==> config.mk <==
export PLATFORM = ihp-sg13g2
export DESIGN_NAME = rmw_counter_array
export DESIGN_NICKNAME = d
export VERILOG_FILES = /design/src/rtl/rmw_array_pkg.sv /design/src/rtl/rmw_array_mem.sv /design/src/rtl/rmw_counter_array.sv
export SDC_FILE = /design/constraint.sdc
export NUM_CORES = 1
export LEC_CHECK = 0
export BUFFER_PORTS_ARGS = -buffer_cell sg13g2_buf_1
export CORE_MARGIN = 24
export CORE_UTILIZATION = 30
export CTS_BUF_LIST = sg13g2_buf_4 sg13g2_buf_8
export DETAILED_ROUTE_END_ITERATION = 8
export GPL_TIMING_DRIVEN = 0
export SYNTH_ARGS = -nofsm -noshare
export SYNTH_HDL_FRONTEND = slang
export SYNTH_SLANG_ARGS = --single-unit
==> constraint.sdc <==
create_clock -name clock -period 3.3 [get_ports clock]
set_input_delay 0.495 -clock clock [delete_from_list [all_inputs] [get_ports clock]]
set_output_delay 0.495 -clock clock [all_outputs]
set_load 0.05 [all_outputs]
==> src/rtl/rmw_array_pkg.sv <==
// Shared types and helpers for the streaming read-modify-write counter array.
// Default widths live here so the top and the array agree on sizing.
package rmw_array_pkg;

  localparam int IDX_W = 2;
  localparam int CNT_W = 7;

  typedef enum logic [1:0] {RUN, DRAIN, CLEAR} state_t;

  typedef struct packed {
    logic [IDX_W-1:0] idx;
    logic [CNT_W-1:0] inc;
  } rmw_req_t;

  // Index of the last array entry for a given index width.
  function automatic int last_idx(input int w = IDX_W);
    return (1 << w) - 1;
  endfunction

endpackage

==> src/rtl/rmw_array_mem.sv <==
// 2^W x CW array: one registered read port, one write port.
// A read at the same edge as a write to that entry returns the old value.
module rmw_array_mem
  import rmw_array_pkg::*;
#(
  parameter int W  = IDX_W,
  parameter int CW = CNT_W
) (
  input  logic          clock,
  input  logic [W-1:0]  rd_addr,
  output logic [CW-1:0] rd_data,
  input  logic          we,
  input  logic [W-1:0]  wr_addr,
  input  logic [CW-1:0] wr_data
);

  localparam int N = last_idx(W);

  logic [CW-1:0] mem [0:N];

  always_ff @(posedge clock) begin
    if (we) mem[wr_addr] <= wr_data;
    rd_data <= mem[rd_addr];
  end

endmodule

==> src/rtl/rmw_counter_array.sv <==
// Streaming RMW accumulator: one op/cycle into a small array with forwarding,
// a clear sweep after drain, sticky threshold flag and saturating op counter.
module rmw_counter_array
  import rmw_array_pkg::*;
#(
  parameter int W      = IDX_W,
  parameter int CW     = CNT_W,
  parameter int THRESH = 64
) (
  input  logic          clock,
  input  logic          reset_n,
  input  logic          in_valid,
  output logic          in_ready,
  input  logic [W-1:0]  in_idx,
  input  logic [CW-1:0] in_inc,
  input  logic          in_clear,
  output logic          out_valid,
  output logic [W-1:0]  out_idx,
  output logic [CW-1:0] out_value,
  output logic          hit,
  output logic [63:0]   count
);

  localparam int N = last_idx(W);

  state_t        state, state_nx;
  logic [W-1:0]  ptr;
  logic [1:0]    vld_pipe;   // [0]: S1 holds an op, [1]: output pulse
  rmw_req_t      s1;
  logic          fwd_q;
  logic [CW-1:0] fwd_val, rd_data, s1_rd, s1_new;
  logic          accept;
  logic          we;
  logic [W-1:0]  wr_addr;
  logic [CW-1:0] wr_data;

  assign in_ready  = (state == RUN);
  assign accept    = in_valid & in_ready;
  assign out_valid = vld_pipe[1];
  // Array read is stale when the previous op commits to the same entry.
  assign s1_rd     = fwd_q ? fwd_val : rd_data;
  assign s1_new    = s1_rd + s1.inc;

  assign we      = (state == CLEAR) | vld_pipe[0];
  assign wr_addr = (state == CLEAR) ? ptr : s1.idx;
  assign wr_data = (state == CLEAR) ? '0 : s1_new;

  rmw_array_mem #(.W(W), .CW(CW)) u_mem (
    .clock   (clock),
    .rd_addr (in_idx),
    .rd_data (rd_data),
    .we      (we),
    .wr_addr (wr_addr),
    .wr_data (wr_data)
  );

  // Nothing is accepted in DRAIN, so S1 is always empty after one edge there.
  always_comb begin
    state_nx = state;
    case (state)
      RUN:     if (in_clear) state_nx = DRAIN;
      DRAIN:   state_nx = CLEAR;
      CLEAR:   if (ptr == W'(N)) state_nx = RUN;
      default: state_nx = CLEAR;
    endcase
  end

  always_ff @(posedge clock or negedge reset_n) begin
    if (!reset_n) begin
      state     <= CLEAR;
      ptr       <= '0;
      vld_pipe  <= '0;
      s1        <= '0;
      fwd_q     <= 1'b0;
      fwd_val   <= '0;
      out_idx   <= '0;
      out_value <= '0;
      hit       <= 1'b0;
      count     <= '0;
    end else begin
      state    <= state_nx;
      ptr      <= (state == CLEAR) ? ptr + 1'b1 : '0;
      vld_pipe <= {vld_pipe[0], accept};
      if (accept) begin
        s1      <= '{idx: in_idx, inc: in_inc};
        fwd_q   <= vld_pipe[0] && (s1.idx == in_idx);
        fwd_val <= s1_new;
      end
      if (vld_pipe[0]) begin
        out_idx   <= s1.idx;
        out_value <= s1_new;
      end
      // Entering CLEAR beats a same-edge threshold commit.
      if (state == DRAIN)
        hit <= 1'b0;
      else if (vld_pipe[0] && s1_new >= CW'(THRESH))
        hit <= 1'b1;
      if (accept && count != '1)
        count <= count + 64'd1;
    end
  end

endmodule

======== Yosys cells after proc, flatten, opt, wreduce, memory -nomap -nowiden ========
Memories as Yosys holds them, arrays and structs flattened. A register that Yosys moved wholly into a read port is not among the register bits.
Cells that the tools add are included.
word-level totals
  memories kept ........................... 1
  input bits .............................. 13
  flip-flop bits (word level) ............. 97
  logic and storage cells ................. 42
  bits in writable memories ............... 28
  output and inout port bits .............. 76
memories
  memory     words  width  read ports  clocked after memory_dff  wr ports  line                 text
  u_mem.mem  4      7      1           1                         1         rmw_array_mem.sv:19  logic [CW-1:0] mem [0:N];
cells by class
  add/subtract/negate cells ............... 3
  reduce and logical (&&, ||, !) cells .... 6
  bitwise gates (word level) .............. 2
  mux-type cells .......................... 11
  order comparisons ....................... 1
  equal/unequal tests ..................... 7
operators by type and width
  kind                   number
  $add 64x1->64 const B  1
  $ne 64x64->1 const B   1
  $mux 7                 2
  $mux 2                 4
  $add 7x7->7            1
  $ge 7x7->1 const B     1
  $eq 2x2->1 const B     2
  $mux 1                 4
  $ne 2x1->1 const B     2
  $pmux 2 s2             1
  $logic_and 1x1->1      3
  $add 2x1->2 const B    1
  $eq 2x1->1 const B     1
  $eq 2x2->1             1
  $logic_not 2->1        1
  $reduce_and 2->1       1
  $reduce_bool 2->1      1
  $and 1x1->1            1
  $or 1x1->1             1

======== Logic depth before layout (Yosys ltp) ========
Gate-level depths: netlist of the first run.
  depth after elaboration ................. 6
  depth in mapped cells ................... 8
  gate-level depth less buffers ........... 6

======== Modules after synthesis ========
Synthesis of the first run repeated with hierarchy kept, for this count alone.
unflattened totals
  cells, all modules ...................... 533
  area total of the unflattened synthesis .. 11220.2 um^2
modules (own cells, without submodules)
  module             cells an instance  sequential area each (um^2)  instances  area an instance (um^2)
  rmw_counter_array  452                4751.9                       1          8622.0
  rmw_array_mem      81                 1714.6                       1          2598.2

======== Worst setup path before layout of the first run ========
No wires, ideal clock.
  kind .................................... reg-to-reg
  start point ............................. reg count[27]
  end point ............................... reg count[61]
  path slack .............................. 1.614 ns
  cell stages (with the launch flop) ...... 8
  clock period less this slack ............ 1.686 ns
  library setup time ...................... 0.130 ns
  data arrival time ....................... 1.556 ns
  required time ........................... 3.170 ns
  buffers on the path ..................... 1
  cell sequence ........................... dfrbpq_1 > and3_1 > buf_2 > nand4_1 > nor4_2 > nand4_1 > nor3_2 > xor2_1
on the way
  cells in the longest elaborated chain, start to end .. 2
RTL lines
  item                                                   line                     text
  start, declared                                        rmw_counter_array.sv:21  output logic [63:0] count
  start signal, assigned                                 rmw_counter_array.sv:99  count <= count + 64'd1;
  branches (longest 2 deep; another with $add 64x1->64)  -
Several ways; the timed one is not identified.
A chain may end at the register's enable or synchronous reset.

======== Worst setup path in the final report of the first run ========
  start point ............................. reg count[27]
  end point ............................... reg count[59]
Same word-level chain as after synthesis.

==> results of run 1 <==
==> synthesized netlist by cell type <==
cell type,n,area [sq um]
sg13g2_dfrbpq_1,132,6470
sg13g2_xnor2_1,50,726
sg13g2_nand3_1,47,426
sg13g2_nand2_1,45,327
sg13g2_mux2_1,39,708
sg13g2_buf_1,33,240
sg13g2_nor2_1,26,189
sg13g2_o21ai_1,26,236
sg13g2_inv_1,22,120
sg13g2_nand4_1,22,240
sg13g2_xor2_1,20,290
sg13g2_nor3_1,19,172
sg13g2_and4_1,13,189
sg13g2_and2_1,10,90.7
sg13g2_a21o_1,8,102
sg13g2_a21oi_1,8,72.6
sg13g2_and3_1,8,102
sg13g2_mux4_1,7,267
sg13g2_nor4_1,7,76.2
sg13g2_or3_1,7,88.9
sg13g2_or2_1,6,54.4
sg13g2_a22oi_1,4,43.4
sg13g2_nand2b_1,4,36.3
sg13g2_or4_1,3,43.5
sg13g2_a21oi_2,2,29.0
sg13g2_nor2b_1,2,18.1
sg13g2_a221oi_1,1,14.5
sg13g2_buf_2,1,9.07
sg13g2_nand3b_1,1,12.7
sg13g2_nor3_2,1,16.3
sg13g2_nor4_2,1,21.8
sg13g2_tiehi,1,7.26
==> stage by stage <==
step	power (mW)	util [%]	hold slack, ps
6_report	5.63	37.2	208
5_1_grt	5.90	37.2	218
4_1_cts	5.67	37.2	207
3_5_place_dp	4.04	34.0	200
3_3_place_gp	4.00	33.4	194
2_1_floorplan	3.68	-	191
==> worst paths after layout <==
check,start,end,slack (ps)
max,count[27],count[59],1350
min,vld_pipe[0],vld_pipe[1],210
max reg2reg,count[27],count[59],1350
min reg2reg,vld_pipe[0],vld_pipe[1],210
max in group asynchronous,reset_n,out_idx[1],1890
min in group asynchronous,reset_n,ptr[1],700
==> cells by family (layout without fill, tap and decap cells) <==
kind of cell | after synthesis | in the layout
other cells | 1 | 35
buf+inv | 56 | 227
xor+xnor | 70 | 70
mux | 46 | 46
compound gates | 49 | 49
flops | 132 | 132
simple gates | 222 | 222
==> cell type report <==
class	count	share of cell area [%]
buffer	34	1.81
clock buffer	49	8.43
inverter	22	0.873
timing repair buffer	118	6.25
tie	35	1.85
multi-input combinational	387	33.5
sequential	132	47.2
clock inverter	4	0.159
==> registers in the layout, summed over array words and instances, names as in the netlist <==
name           flops
u_mem.mem         28
ptr                2
count             64
u_mem.rd_data      7
out_value          7
hit                1
s1                 9
state              2
fwd_q              1
vld_pipe           2
fwd_val            7
out_idx            2
==> worst reg2reg max path, delay by kind of cell (launching register included) <==
kind,cells,stage delay [ps]
AND/OR/NAND/NOR,5,1360
flip-flops,1,230
XOR/XNOR,1,140
buffers and inverters,1,90
==> per-layer routing <==
| metal | track usage, % | wire [microns] | vias to the layer above |
|---|---|---|---|
| Metal1 | - | - | 2502 |
| Metal2 | 12.3 | 11900 | 2176 |
| Metal3 | 8.90 | 10600 | 82 |
| Metal4 | 0 | 459 | 2 |
| Metal5 | 0 | 63 | - |
==> power by group through the flow <==
stage	combinational, mW	clock, mW	sequential (mW)
floorplan	0.748	0	2.93
global placement	1.16	0	2.84
detailed placement	1.21	0	2.84
CTS	1.21	1.64	2.82
global route	1.33	1.72	2.85
finish	1.20	1.62	2.82
==> cell usage in the layout (no fill, tap or decap), drive strengths merged, types with 8 or more instances in the layout <==
cell	instances
and3	8
a21oi	10
a21o	8
nand2	45
and2	10
buf	201
nor2	26
dfrbpq	132
and4	13
nor3	20
xor2	20
tiehi	35
nand3	47
inv	26
nor4	8
o21ai	26
mux2	39
xnor2	50
nand4	22
==> summary.md, run 1 <==
| Metric | Value |
|---|---|
| Status | finished, violations left |
| Violated checks | fanout limit |
| Net count of the finished layout | 792 |
| Internal Pwr Total | 4.23 mW |
| Initial standard-cell utilization of the core | 31.0% |
| Setup repair after global routing missed its margin | false |
| Drt drc | 0 |
| Area of the mapped netlist | 0.0114 sq mm |
| Average cell area after synthesis | 19.8 sq um |
| Critical path peak fanout | 7 |
| Wire length of the first global-routing pass | 34,800 microns |
| Horizontal extent of the die | 243 microns |
| Post-detailed-routing wire length | 23,000 microns |
| Top Family by Delay on Critical Path | simple AND/OR/NAND/NOR gates |
| Worst-path clk slew | 20 ps |
| Synthesis-to-finish area growth | 19.9% |
| Number of global-route vias before repair | 5,013 |
| Crit Path Class | reg -> reg |
| Number of well-tap cells placed | 0 |
| Cts hold-fix bufs | 0 |
| Total half-perimeter wirelength after legalization and detailed placement | 17,800 microns |
| Least setup slack across all paths after layout | 1350 ps |
| Reg2Reg Depth | 7 |
| Pin slew with the least headroom to its limit | 416 ps |
| Max Buffers Root-to-Sink | 3 |
| Clock group share of total power | 28.7% |
| Time the final worst path needs with I/O delays and setup | 1950 ps |
| Pins over their fanout limit | 1 |
| Maximum VDD drop | 4.77 mV |
| Highest achievable clock rate | 512 MHz |
| Count of buffers from port buffering | 86 |
| Number of DRC markers after the initial detailed-route iteration | 295 |
| Placement Setup Slack | 1210 ps |
| Yosys synthesis warning count | 1 |
| Source-to-sink clock delay at the later pin of the worst-skew pair | 310 ps |
| Synthesized instance count | 576 |
| Setup_tns | 0 ps |
| Dpl cell area | 0.0125 sq mm |
| Final instance area | 0.0137 sq mm |
| Switching power as a share of total power | 24.9% |
| Crit path launch type | register |
| Cell at the slowest stage of the critical path | sg13g2_nand4_1 |
| Count of placed standard cells in the final layout, fillers left out | 781 |
| Count of cell instances traversed by the critical path | 7 |
| Clk sink count | 132 |
| Number of vias in the routed layout | 4,762 |
| Flip-flop and latch count after synthesis | 132 |
| Area of the core | 0.0368 sq mm |
| Post-detailed-route count of antenna-violating nets | 0 |
| Cell repeated most along the worst path | sg13g2_nand4_1 |
| NetSw | 1.40 mW |
| CP max stage delay | 430 ps |
| Count of pins over their slew limit | 0 |
| Overall overflow remaining after global route | 0 |
| Total die area | 0.0592 sq mm |
| Total GRT Usage | 5.23% |
| CTS H-Tree Depth | 5 |
| Vias/cell | 6.10 |
| Tcrit/Tclk final | 59.2% |
| Fill cell instance count of the final layout | 2,273 |
| Cells traversed along the worst timing path | and3_1, buf_2, nand4_1, nor4_2, nand4_1, nor2_1, xor2_1 |
| Simple-gate area share of the yosys netlist | 18.4% |
| Setup-failing EPs final | 0 |
| Antenna cell count | 0 |
| Leak Pwr | 1520 nW |
| Fraction of final layout cells with drive strength greater than 1 | 6.91% |
| Buffer count from post-CTS setup fixing | 0 |
| Xor-xnor portion of the synthesized cell area | 8.89% |
| Cell row count | 50 |
| Fraction of the yosys area taken by sequential cells | 56.6% |
| Portion of total power attributed to sequential cells | 50.0% |
| Die Height | 243 microns |
| Worst Setup End Kind | register |
| Synthesized-area fraction occupied by ao, oa, aoi and oai cells | 4.35% |
| Multiplexer fraction of the synthesized cell area | 8.52% |
| Sequential cell area in the final layout | 0.00647 sq mm |
| Clk Tree Root Cell | sg13g2_buf_8 |
| Routability congestion estimate from global placement | 0.491 |
| Areal power density over the cells | 411 mW/mm^2 |
| Number of placed instances, taps included | 728 |
| Critical Path AT | 2130 ps |
| Avg WL per Cell | 29.5 microns |
| Required time at the endpoint of the critical path | 3470 ps |
| Normalized max-slew margin | 83.4% |
| Hold Crit Depth | 0 |
| Path category of the worst min-delay check | reg -> reg |
| Area used by multi-input combinational logic | 0.00459 sq mm |
| Combinational family with the most area after synthesis | simple AND/OR/NAND/NOR gates |
| Iteration count of the initial detailed-routing pass | 4 |
| Combinational share of power | 21.3% |
| Quantity of gates resized following cts | 0 |
| Maximum clock skew at final layout | 10.6 ps |
| Number of library cell types mapped by synthesis | 32 |
| Hold Fails Final Rpt | 0 |
| Clock tree from TritonCTS | done |
| Largest net degree at the start of global routing | 17 |
| Count of max-cap constraint violations | 0 |
| Antenna violations before repair | 0 |
| Critical path buffers and inverters | 1 |
| Number of clock buffers inserted by TritonCTS | 49 |
| Top-level I/O count | 89 |
No activity file was read; power rests on OpenSTA's default activity.
==> inputs of run 2 (changes only) <==
--- a/config.mk
+++ b/config.mk
@@ -5,6 +5,7 @@
 export SDC_FILE = /design/constraint.sdc
 export NUM_CORES = 1
 export LEC_CHECK = 0
+export ABC_AREA = 1
 export BUFFER_PORTS_ARGS = -buffer_cell sg13g2_buf_1
 export CORE_MARGIN = 24
 export CORE_UTILIZATION = 30
==> constraint.sdc (replaced) <==
create_clock -name clock -period 1.7 [get_ports clock]
set_input_delay 0.255 -clock clock [delete_from_list [all_inputs] [get_ports clock]]
set_output_delay 0.255 -clock clock [all_outputs]
set_load 0.05 [all_outputs]
==> summary.md, run 2 <==
| Metric | Value |
|---|---|
| Setup repair after global routing missed its margin | true |
| Drt drc | 0 |
| Wire length of the first global-routing pass | 41,400 microns |
| Top cells by area, synth | sg13g2_dfrbpq_1 (53%), sg13g2_nand2_1 (8.3%), sg13g2_xnor2_1 (6.3%) |
| Maximum VDD drop | 9.67 mV |
| Critical path peak fanout | 5 |
| Main flop type after synthesis | sg13g2_dfrbpq_1 |
| Highest achievable clock rate | 522 MHz |
| Metal4 WL | 727 microns |
| Cts hold-fix bufs | 0 |
| Horizontal extent of the die | 250 microns |
| Number of well-tap cells placed | 0 |
| Required time at the endpoint of the critical path | 1870 ps |
| Count of buffers from port buffering | 86 |
| Antenna cell count | 0 |
| Net count of the finished layout | 1,044 |
| Largest area contributor in the synthesized netlist | sg13g2_dfrbpq_1 |
| Leak Pwr | 1580 nW |
| Tcrit/Tclk final | 113% |
| Yosys synthesis warning count | 1 |
| Fraction of final layout cells with drive strength greater than 1 | 16.5% |
| Clock group share of total power | 27.1% |
| Normalized max-slew margin | 86.2% |
| Flip-flop and latch count after synthesis | 132 |
| Count of placed standard cells in the final layout, fillers left out | 1,036 |
| Sequential cell area in the final layout | 0.00649 sq mm |
| Source-to-sink clock delay at the later pin of the worst-skew pair | 300 ps |
| Iteration count of the initial detailed-routing pass | 4 |
| Most numerous cell in the Yosys netlist | sg13g2_nand2_1 |
| Count of max-cap constraint violations | 0 |
| Post-detailed-route count of antenna-violating nets | 0 |
| Status | finished, violations left |
| Total half-perimeter wirelength after legalization and detailed placement | 20,300 microns |
| Number of placed instances, taps included | 919 |
| Register containing the most flip-flops in the final layout | count |
| Clk Tree Root Cell | sg13g2_buf_8 |
| Path category of the worst min-delay check | in -> reg |
| Violated checks | fanout limit, setup timing |
| Metal3 routed wirelength | 12,000 microns |
| Internal Pwr Total | 8.57 mW |
| Hold Fails Final Rpt | 0 |
| Number of vias in the routed layout | 5,890 |
| Routability congestion estimate from global placement | 0.526 |
| Crit Path Class | reg -> reg |
| Top-area cell type share of the netlist area | 53.1% |
| Post-route Metal2 wirelength | 15,000 microns |
| Total GRT Usage | 5.80% |
| Worst hold slack across all endpoints | 107 ps |
| Fill cell instance count of the final layout | 2,431 |
| Max reg flops | 64 |
| Critical Path AT | 2080 ps |
| NetSw | 3.12 mW |
| Time the final worst path needs with I/O delays and setup | 1910 ps |
| Most common library cell in the layout ignoring fill and taps | sg13g2_buf_1 |
| Pin slew with the least headroom to its limit | 346 ps |
| Pins over their fanout limit | 1 |
| Area used by multi-input combinational logic | 0.00507 sq mm |
| Max Buffers Root-to-Sink | 3 |
| Area of the mapped netlist | 0.0122 sq mm |
| Placement Setup Slack | -807 ps |
| Die Height | 250 microns |
| Worst-path clk slew | 30 ps |
| Areal power density over the cells | 741 mW/mm^2 |
| Switching power as a share of total power | 26.7% |
| Synthesized instance count | 759 |
| Number of DRC markers after the initial detailed-route iteration | 269 |
| Initial standard-cell utilization of the core | 30.8% |
| Count of pins over their slew limit | 0 |
| Ranking of synthesized cells by instance count | sg13g2_nand2_1 (140), sg13g2_dfrbpq_1 (132), sg13g2_inv_1 (84), sg13g2_nor2_1 (61), sg13g2_a21oi_1 (56) |
| Registers with the highest flip-flop counts | count (64), u_mem.mem (28), s1 (9) |
| Final design utilization | 39.9% |
| Clock tree from TritonCTS | done |
| Largest net degree at the start of global routing | 17 |
| Number of library cell types mapped by synthesis | 31 |
| Number of clock buffers inserted by TritonCTS | 49 |
| Total power after layout | 11.7 mW |
| Average cell area after synthesis | 16.0 sq um |
| Avg WL per Cell | 26.8 microns |
| Maximum clock skew at final layout | 8.54 ps |
| Clk sink count | 132 |
| Total die area | 0.0623 sq mm |
| Commonest non-fill, non-tap cells in the layout | sg13g2_buf_1 (171), sg13g2_dfrbpq_1 (118), sg13g2_nand2_1 (112) |
| Overall overflow remaining after global route | 0 |
| CTS H-Tree Depth | 5 |
| Worst Setup End Kind | register |
| Area of the core | 0.0395 sq mm |
| Least setup slack across all paths after layout | -214 ps |
| Fraction of the yosys area taken by sequential cells | 53.1% |
| Number of global-route vias before repair | 5,872 |
| Top-level I/O count | 89 |
| Combinational share of power | 25.6% |
| Antenna violations before repair | 0 |
| Portion of total power attributed to sequential cells | 47.4% |
| Vias/cell | 5.69 |
| Post-detailed-routing wire length | 27,700 microns |
| Setup-failing EPs final | 62 |
| Cell row count | 52 |
| Crit path launch type | register |
| Synthesis-to-finish area growth | 29.5% |
## run 2: cell types whose count changed in the layout (fill, tap and decap cells not counted), moves of 20 or more
cell            before  now
sg13g2_a21oi_1       8   52
sg13g2_nor2_1       26   57
sg13g2_mux2_1       39   14
sg13g2_buf_1       151  171
sg13g2_inv_1        26   89
sg13g2_nand2_2       0   32
sg13g2_nand2_1      45  112
sg13g2_o21ai_1      26   46
## run 2: worst max-delay path, cell delays in order, from the launching register on
cell and delay [ps]:
sg13g2_dfrbpq_2 190, sg13g2_nand2_2 80, sg13g2_nor3_2 100, sg13g2_nand4_1 120
sg13g2_buf_4 110, sg13g2_buf_1 130, sg13g2_nor3_1 230, sg13g2_nand2_1 140
sg13g2_nor4_1 300, sg13g2_nand4_1 180, sg13g2_xnor2_1 130, sg13g2_o21ai_1 80
## run 2: metal layers
layer | GRT usage, % | part of all wire (%) | up-vias
Metal4 | 0.0279 | 2.6 | 0
Metal2 | 14.5 | 54 | 2691
Metal5 | 0 | 0 | -
Metal3 | 9.21 | 43 | 121
Metal1 | - | - | 3078
## run 2: power by group through the flow
stage	clock network, mW	registers, mW	logic, mW
floorplan	0	5.79	1.53
global placement	0	5.57	2.40
detailed placement	0	5.58	2.54
CTS	3.20	5.54	2.89
global route	3.35	5.60	3.31
finish	3.16	5.54	2.99
## run 2: metrics by stage
step / TNS, ps / instance area (sq um)
finish: -8510 / 15800
CTS: -12290 / 15400
detailed placement: -34730 / 13400
global placement: -129750 / 13100
global route: -16600 / 15800
floorplan: -97.8 / 12500
## run 2: timing repair
| item | in CTS | in global routing |
|---|---|---|
| hold endpoints to repair | 0 | 0 |
| pin swaps | 19 | 31 |
| resized for setup | 67 | 42 |
| setup buffers | 65 | 31 |
| setup endpoints to repair | 78 | 95 |
## run 2: cells by family after synthesis
family / count (synthesis) / synth area share, %
simple gates: 321 / 21.9
flops: 132 / 53.1
buf+inv: 115 / 6.72
compound gates: 112 / 8.50
xor+xnor: 64 / 7.63
mux: 14 / 2.09
other cells: 1 / 0.0596
## run 2: path summary, 6_finish.rpt
path	startpoint	end	slack, ps	depth (start not counted)
hold reg to reg	vld_pipe[0]	vld_pipe[1]	200	0
setup reg to reg	count[0]	count[29]	-210	11
hold / removal	in_clear	state[0]	110	2
setup / recovery	count[0]	count[29]	-210	11
max in group asynchronous	reset_n	count[12]	480	5
min in group asynchronous	reset_n	count[7]	370	2
## run 2: cell type report
cell class,instances,area share (%)
repair buffers,188,12.0
inverters,87,3.08
tie cells,35,1.61
clock buffers,49,7.33
multi-input cells,511,32.1
clock inverters,7,0.242
flip-flops and latches,132,41.2
plain buffers,27,2.47
==> inputs of run 3 (changes only) <==
--- a/config.mk
+++ b/config.mk
@@ -9,7 +9,6 @@
 export BUFFER_PORTS_ARGS = -buffer_cell sg13g2_buf_1
 export CORE_MARGIN = 24
 export CORE_UTILIZATION = 30
-export CTS_BUF_LIST = sg13g2_buf_4 sg13g2_buf_8
 export DETAILED_ROUTE_END_ITERATION = 8
 export GPL_TIMING_DRIVEN = 0
 export SYNTH_ARGS = -nofsm -noshare
==> summary.md, run 3 (synthesized netlist as in run 2, its figures left out) <==
| Metric | Value |
|---|---|
| Status | finished, violations left |
| Violated checks | fanout limit, setup timing |
| Worst-path clk slew | 20 ps |
| Cell repeated most along the worst path | sg13g2_nand4_1 |
| Total power after layout | 12.5 mW |
| Routability congestion estimate from global placement | 0.526 |
| Initial standard-cell utilization of the core | 30.8% |
| Fill cell instance count of the final layout | 2,394 |
| Count of pins over their slew limit | 0 |
| Clock group share of total power | 32.0% |
| Number of placed instances, taps included | 919 |
| Crit path launch type | register |
| Total die area | 0.0623 sq mm |
| Count of placed standard cells in the final layout, fillers left out | 1,018 |
| Critical Path AT | 2260 ps |
| Time the final worst path needs with I/O delays and setup | 2020 ps |
| Clk sink count | 132 |
| Max Buffers Root-to-Sink | 3 |
| Highest achievable clock rate | 495 MHz |
| Areal power density over the cells | 783 mW/mm^2 |
| Reg2Reg Setup Slack | -320 ps |
| Number of vias in the routed layout | 5,873 |
| Required time at the endpoint of the critical path | 1940 ps |
| Portion of total power attributed to sequential cells | 44.4% |
| Sequential cell area in the final layout | 0.00649 sq mm |
| Number of global-route vias before repair | 5,902 |
| Total half-perimeter wirelength after legalization and detailed placement | 20,300 microns |
| Normalized max-slew margin | 84.7% |
| Path category of the worst min-delay check | in -> reg |
| Post-route Metal2 wirelength | 14,700 microns |
| Wire length of the first global-routing pass | 41,800 microns |
| Critical path peak fanout | 5 |
| Most common library cell in the layout ignoring fill and taps | sg13g2_buf_1 |
| Antenna cell count | 0 |
| Net count of the finished layout | 1,026 |
| Crit Path Class | reg -> reg |
| Count of buffers from port buffering | 86 |
| Combinational share of power | 23.7% |
| Cells traversed along the worst timing path | nand2_2, nor2_2, nand4_1, buf_4, buf_1, nor3_1, nand2_1, nor4_1, nand4_1, xnor2_1, o21ai_1 |
| Max reg flops | 64 |
| Area used by multi-input combinational logic | 0.00504 sq mm |
| Cts hold-fix bufs | 0 |
| Total GRT Usage | 5.87% |
| Origin of the worst min-delay path | in_clear |
| Metal4 WL | 1060 microns |
| Cell at the slowest stage of the critical path | sg13g2_nor4_1 |
| Cell row count | 52 |
| Maximum clock skew at final layout | 7.38 ps |
| Setup repair after global routing missed its margin | true |
| Pin slew with the least headroom to its limit | 384 ps |
| Top Family by Delay on Critical Path | simple AND/OR/NAND/NOR gates |
| Pins over their fanout limit | 1 |
| Tcrit/Tclk final | 119% |
| Registers with the highest flip-flop counts | count (64), u_mem.mem (28), s1 (9) |
| Worst Setup End Kind | register |
| Largest net degree at the start of global routing | 17 |
| Maximum VDD drop | 9.43 mV |
| Horizontal extent of the die | 250 microns |
| Post-detailed-routing wire length | 27,700 microns |
| Number of clock buffers inserted by TritonCTS | 49 |
| Switching power as a share of total power | 25.8% |
| Top-level I/O count | 89 |
| Metal3 routed wirelength | 12,000 microns |
| Synthesis-to-finish area growth | 30.8% |
| Setup-failing EPs final | 63 |
| Post-detailed-route count of antenna-violating nets | 0 |
| Leak Pwr | 1580 nW |
| Clock tree from TritonCTS | done |
| NetSw | 3.22 mW |
| Fraction of final layout cells with drive strength greater than 1 | 15.7% |
| Register containing the most flip-flops in the final layout | count |
| Source-to-sink clock delay at the later pin of the worst-skew pair | 370 ps |
| Iteration count of the initial detailed-routing pass | 4 |
| Number of well-tap cells placed | 0 |
| Critical path buffers and inverters | 2 |
| Critical register-to-register path startpoint | count[7] |
| Final instance area | 0.0159 sq mm |
| Clk Tree Root Cell | sg13g2_buf_8 |
| CP max stage delay | 340 ps |
| Commonest non-fill, non-tap cells in the layout | sg13g2_buf_1 (160), sg13g2_dfrbpq_1 (118), sg13g2_nand2_1 (116) |
| Critical path origin | count[7] |
| Hold Fails Final Rpt | 0 |
| Count of max-cap constraint violations | 0 |
| Area of the core | 0.0395 sq mm |
| Dpl cell area | 0.0134 sq mm |
| CTS H-Tree Depth | 5 |
| Number of DRC markers after the initial detailed-route iteration | 292 |
| Worst hold slack across all endpoints | 39.4 ps |
| Antenna violations before repair | 0 |
| Die Height | 250 microns |
| Avg WL per Cell | 27.2 microns |
| Internal Pwr Total | 9.26 mW |
| Drt drc | 0 |
| Vias/cell | 5.77 |
| Least setup slack across all paths after layout | -321 ps |
| Overall overflow remaining after global route | 0 |
## run 3: changes by cell type in the layout (fill, tap and decap cells not counted), moves of 2 or more
cell,delta
sg13g2_nand2_2,-4
sg13g2_nand2_1,+4
sg13g2_buf_16,+16
sg13g2_inv_1,-2
sg13g2_nor3_1,+2
sg13g2_nor3_2,-2
sg13g2_buf_1,-11
sg13g2_buf_2,-3
sg13g2_buf_8,-18
sg13g2_inv_2,-2
## run 3: layout make-up
| cell class | instances | area share (%) |
|---|---|---|
| sequential | 132 | 40.7 |
| multi-input combinational | 511 | 31.6 |
| timing repair buffer | 169 | 10.6 |
| clock buffer | 52 | 9.58 |
| inverter | 87 | 3.06 |
| buffer | 28 | 2.69 |
| tie | 35 | 1.59 |
| clock inverter | 4 | 0.137 |
## run 3: worst register-to-register path, stage by stage, from the launching register on
cell,delay (ps)
sg13g2_dfrbpq_2,210
sg13g2_nand2_2,70
sg13g2_nor2_2,70
sg13g2_nand4_1,130
sg13g2_buf_4,110
sg13g2_buf_1,130
sg13g2_nor3_1,240
sg13g2_nand2_1,190
sg13g2_nor4_1,350
sg13g2_nand4_1,190
sg13g2_xnor2_1,130
sg13g2_o21ai_1,80
## run 3: through the flow
| step | setup slack [ps] | setup TNS, ps | util [%] |
|---|---|---|---|
| final | -321 | -10320 | 40.3 |
| after global routing | -418 | -18420 | 40.3 |
| after CTS | -264 | -12220 | 39.8 |
| after detailed placement | -807 | -34730 | 33.8 |
| after global placement | -1250 | -129750 | 33.1 |
| after floorplan | -7.55 | -97.8 | - |
## run 3: what timing repair did
action,in CTS,in global routing
gates resized for setup,68,26
setup endpoints to repair,78,95
setup buffers,69,14
pin swaps,19,24
## run 3: path summary, 6_finish.rpt
check,endpoint,cells after the start
max in group asynchronous,count[12],5
worst min-delay path,state[0],2
worst min register to register,vld_pipe[1],0
worst max-delay path,count[29],11
worst max register to register,count[29],11
min in group asynchronous,count[7],2
## run 3: power by group through the flow
stage               Sequential [mW]  Clock (mW)  Combinational, mW
global placement               5.57           0               2.40
finish                         5.54        3.99               2.95
floorplan                      5.79           0               1.53
global route                   5.60        4.18               3.29
detailed placement             5.58           0               2.54
CTS                            5.54        4.02               2.89
## run 3: metal layers
metal	up-vias	part of all wire, %	GRT usage, %
Metal5	-	0.014	0
Metal4	2	3.8	0.202
Metal3	151	43	9.23
Metal2	2676	53	14.6
Metal1	3044	-	-
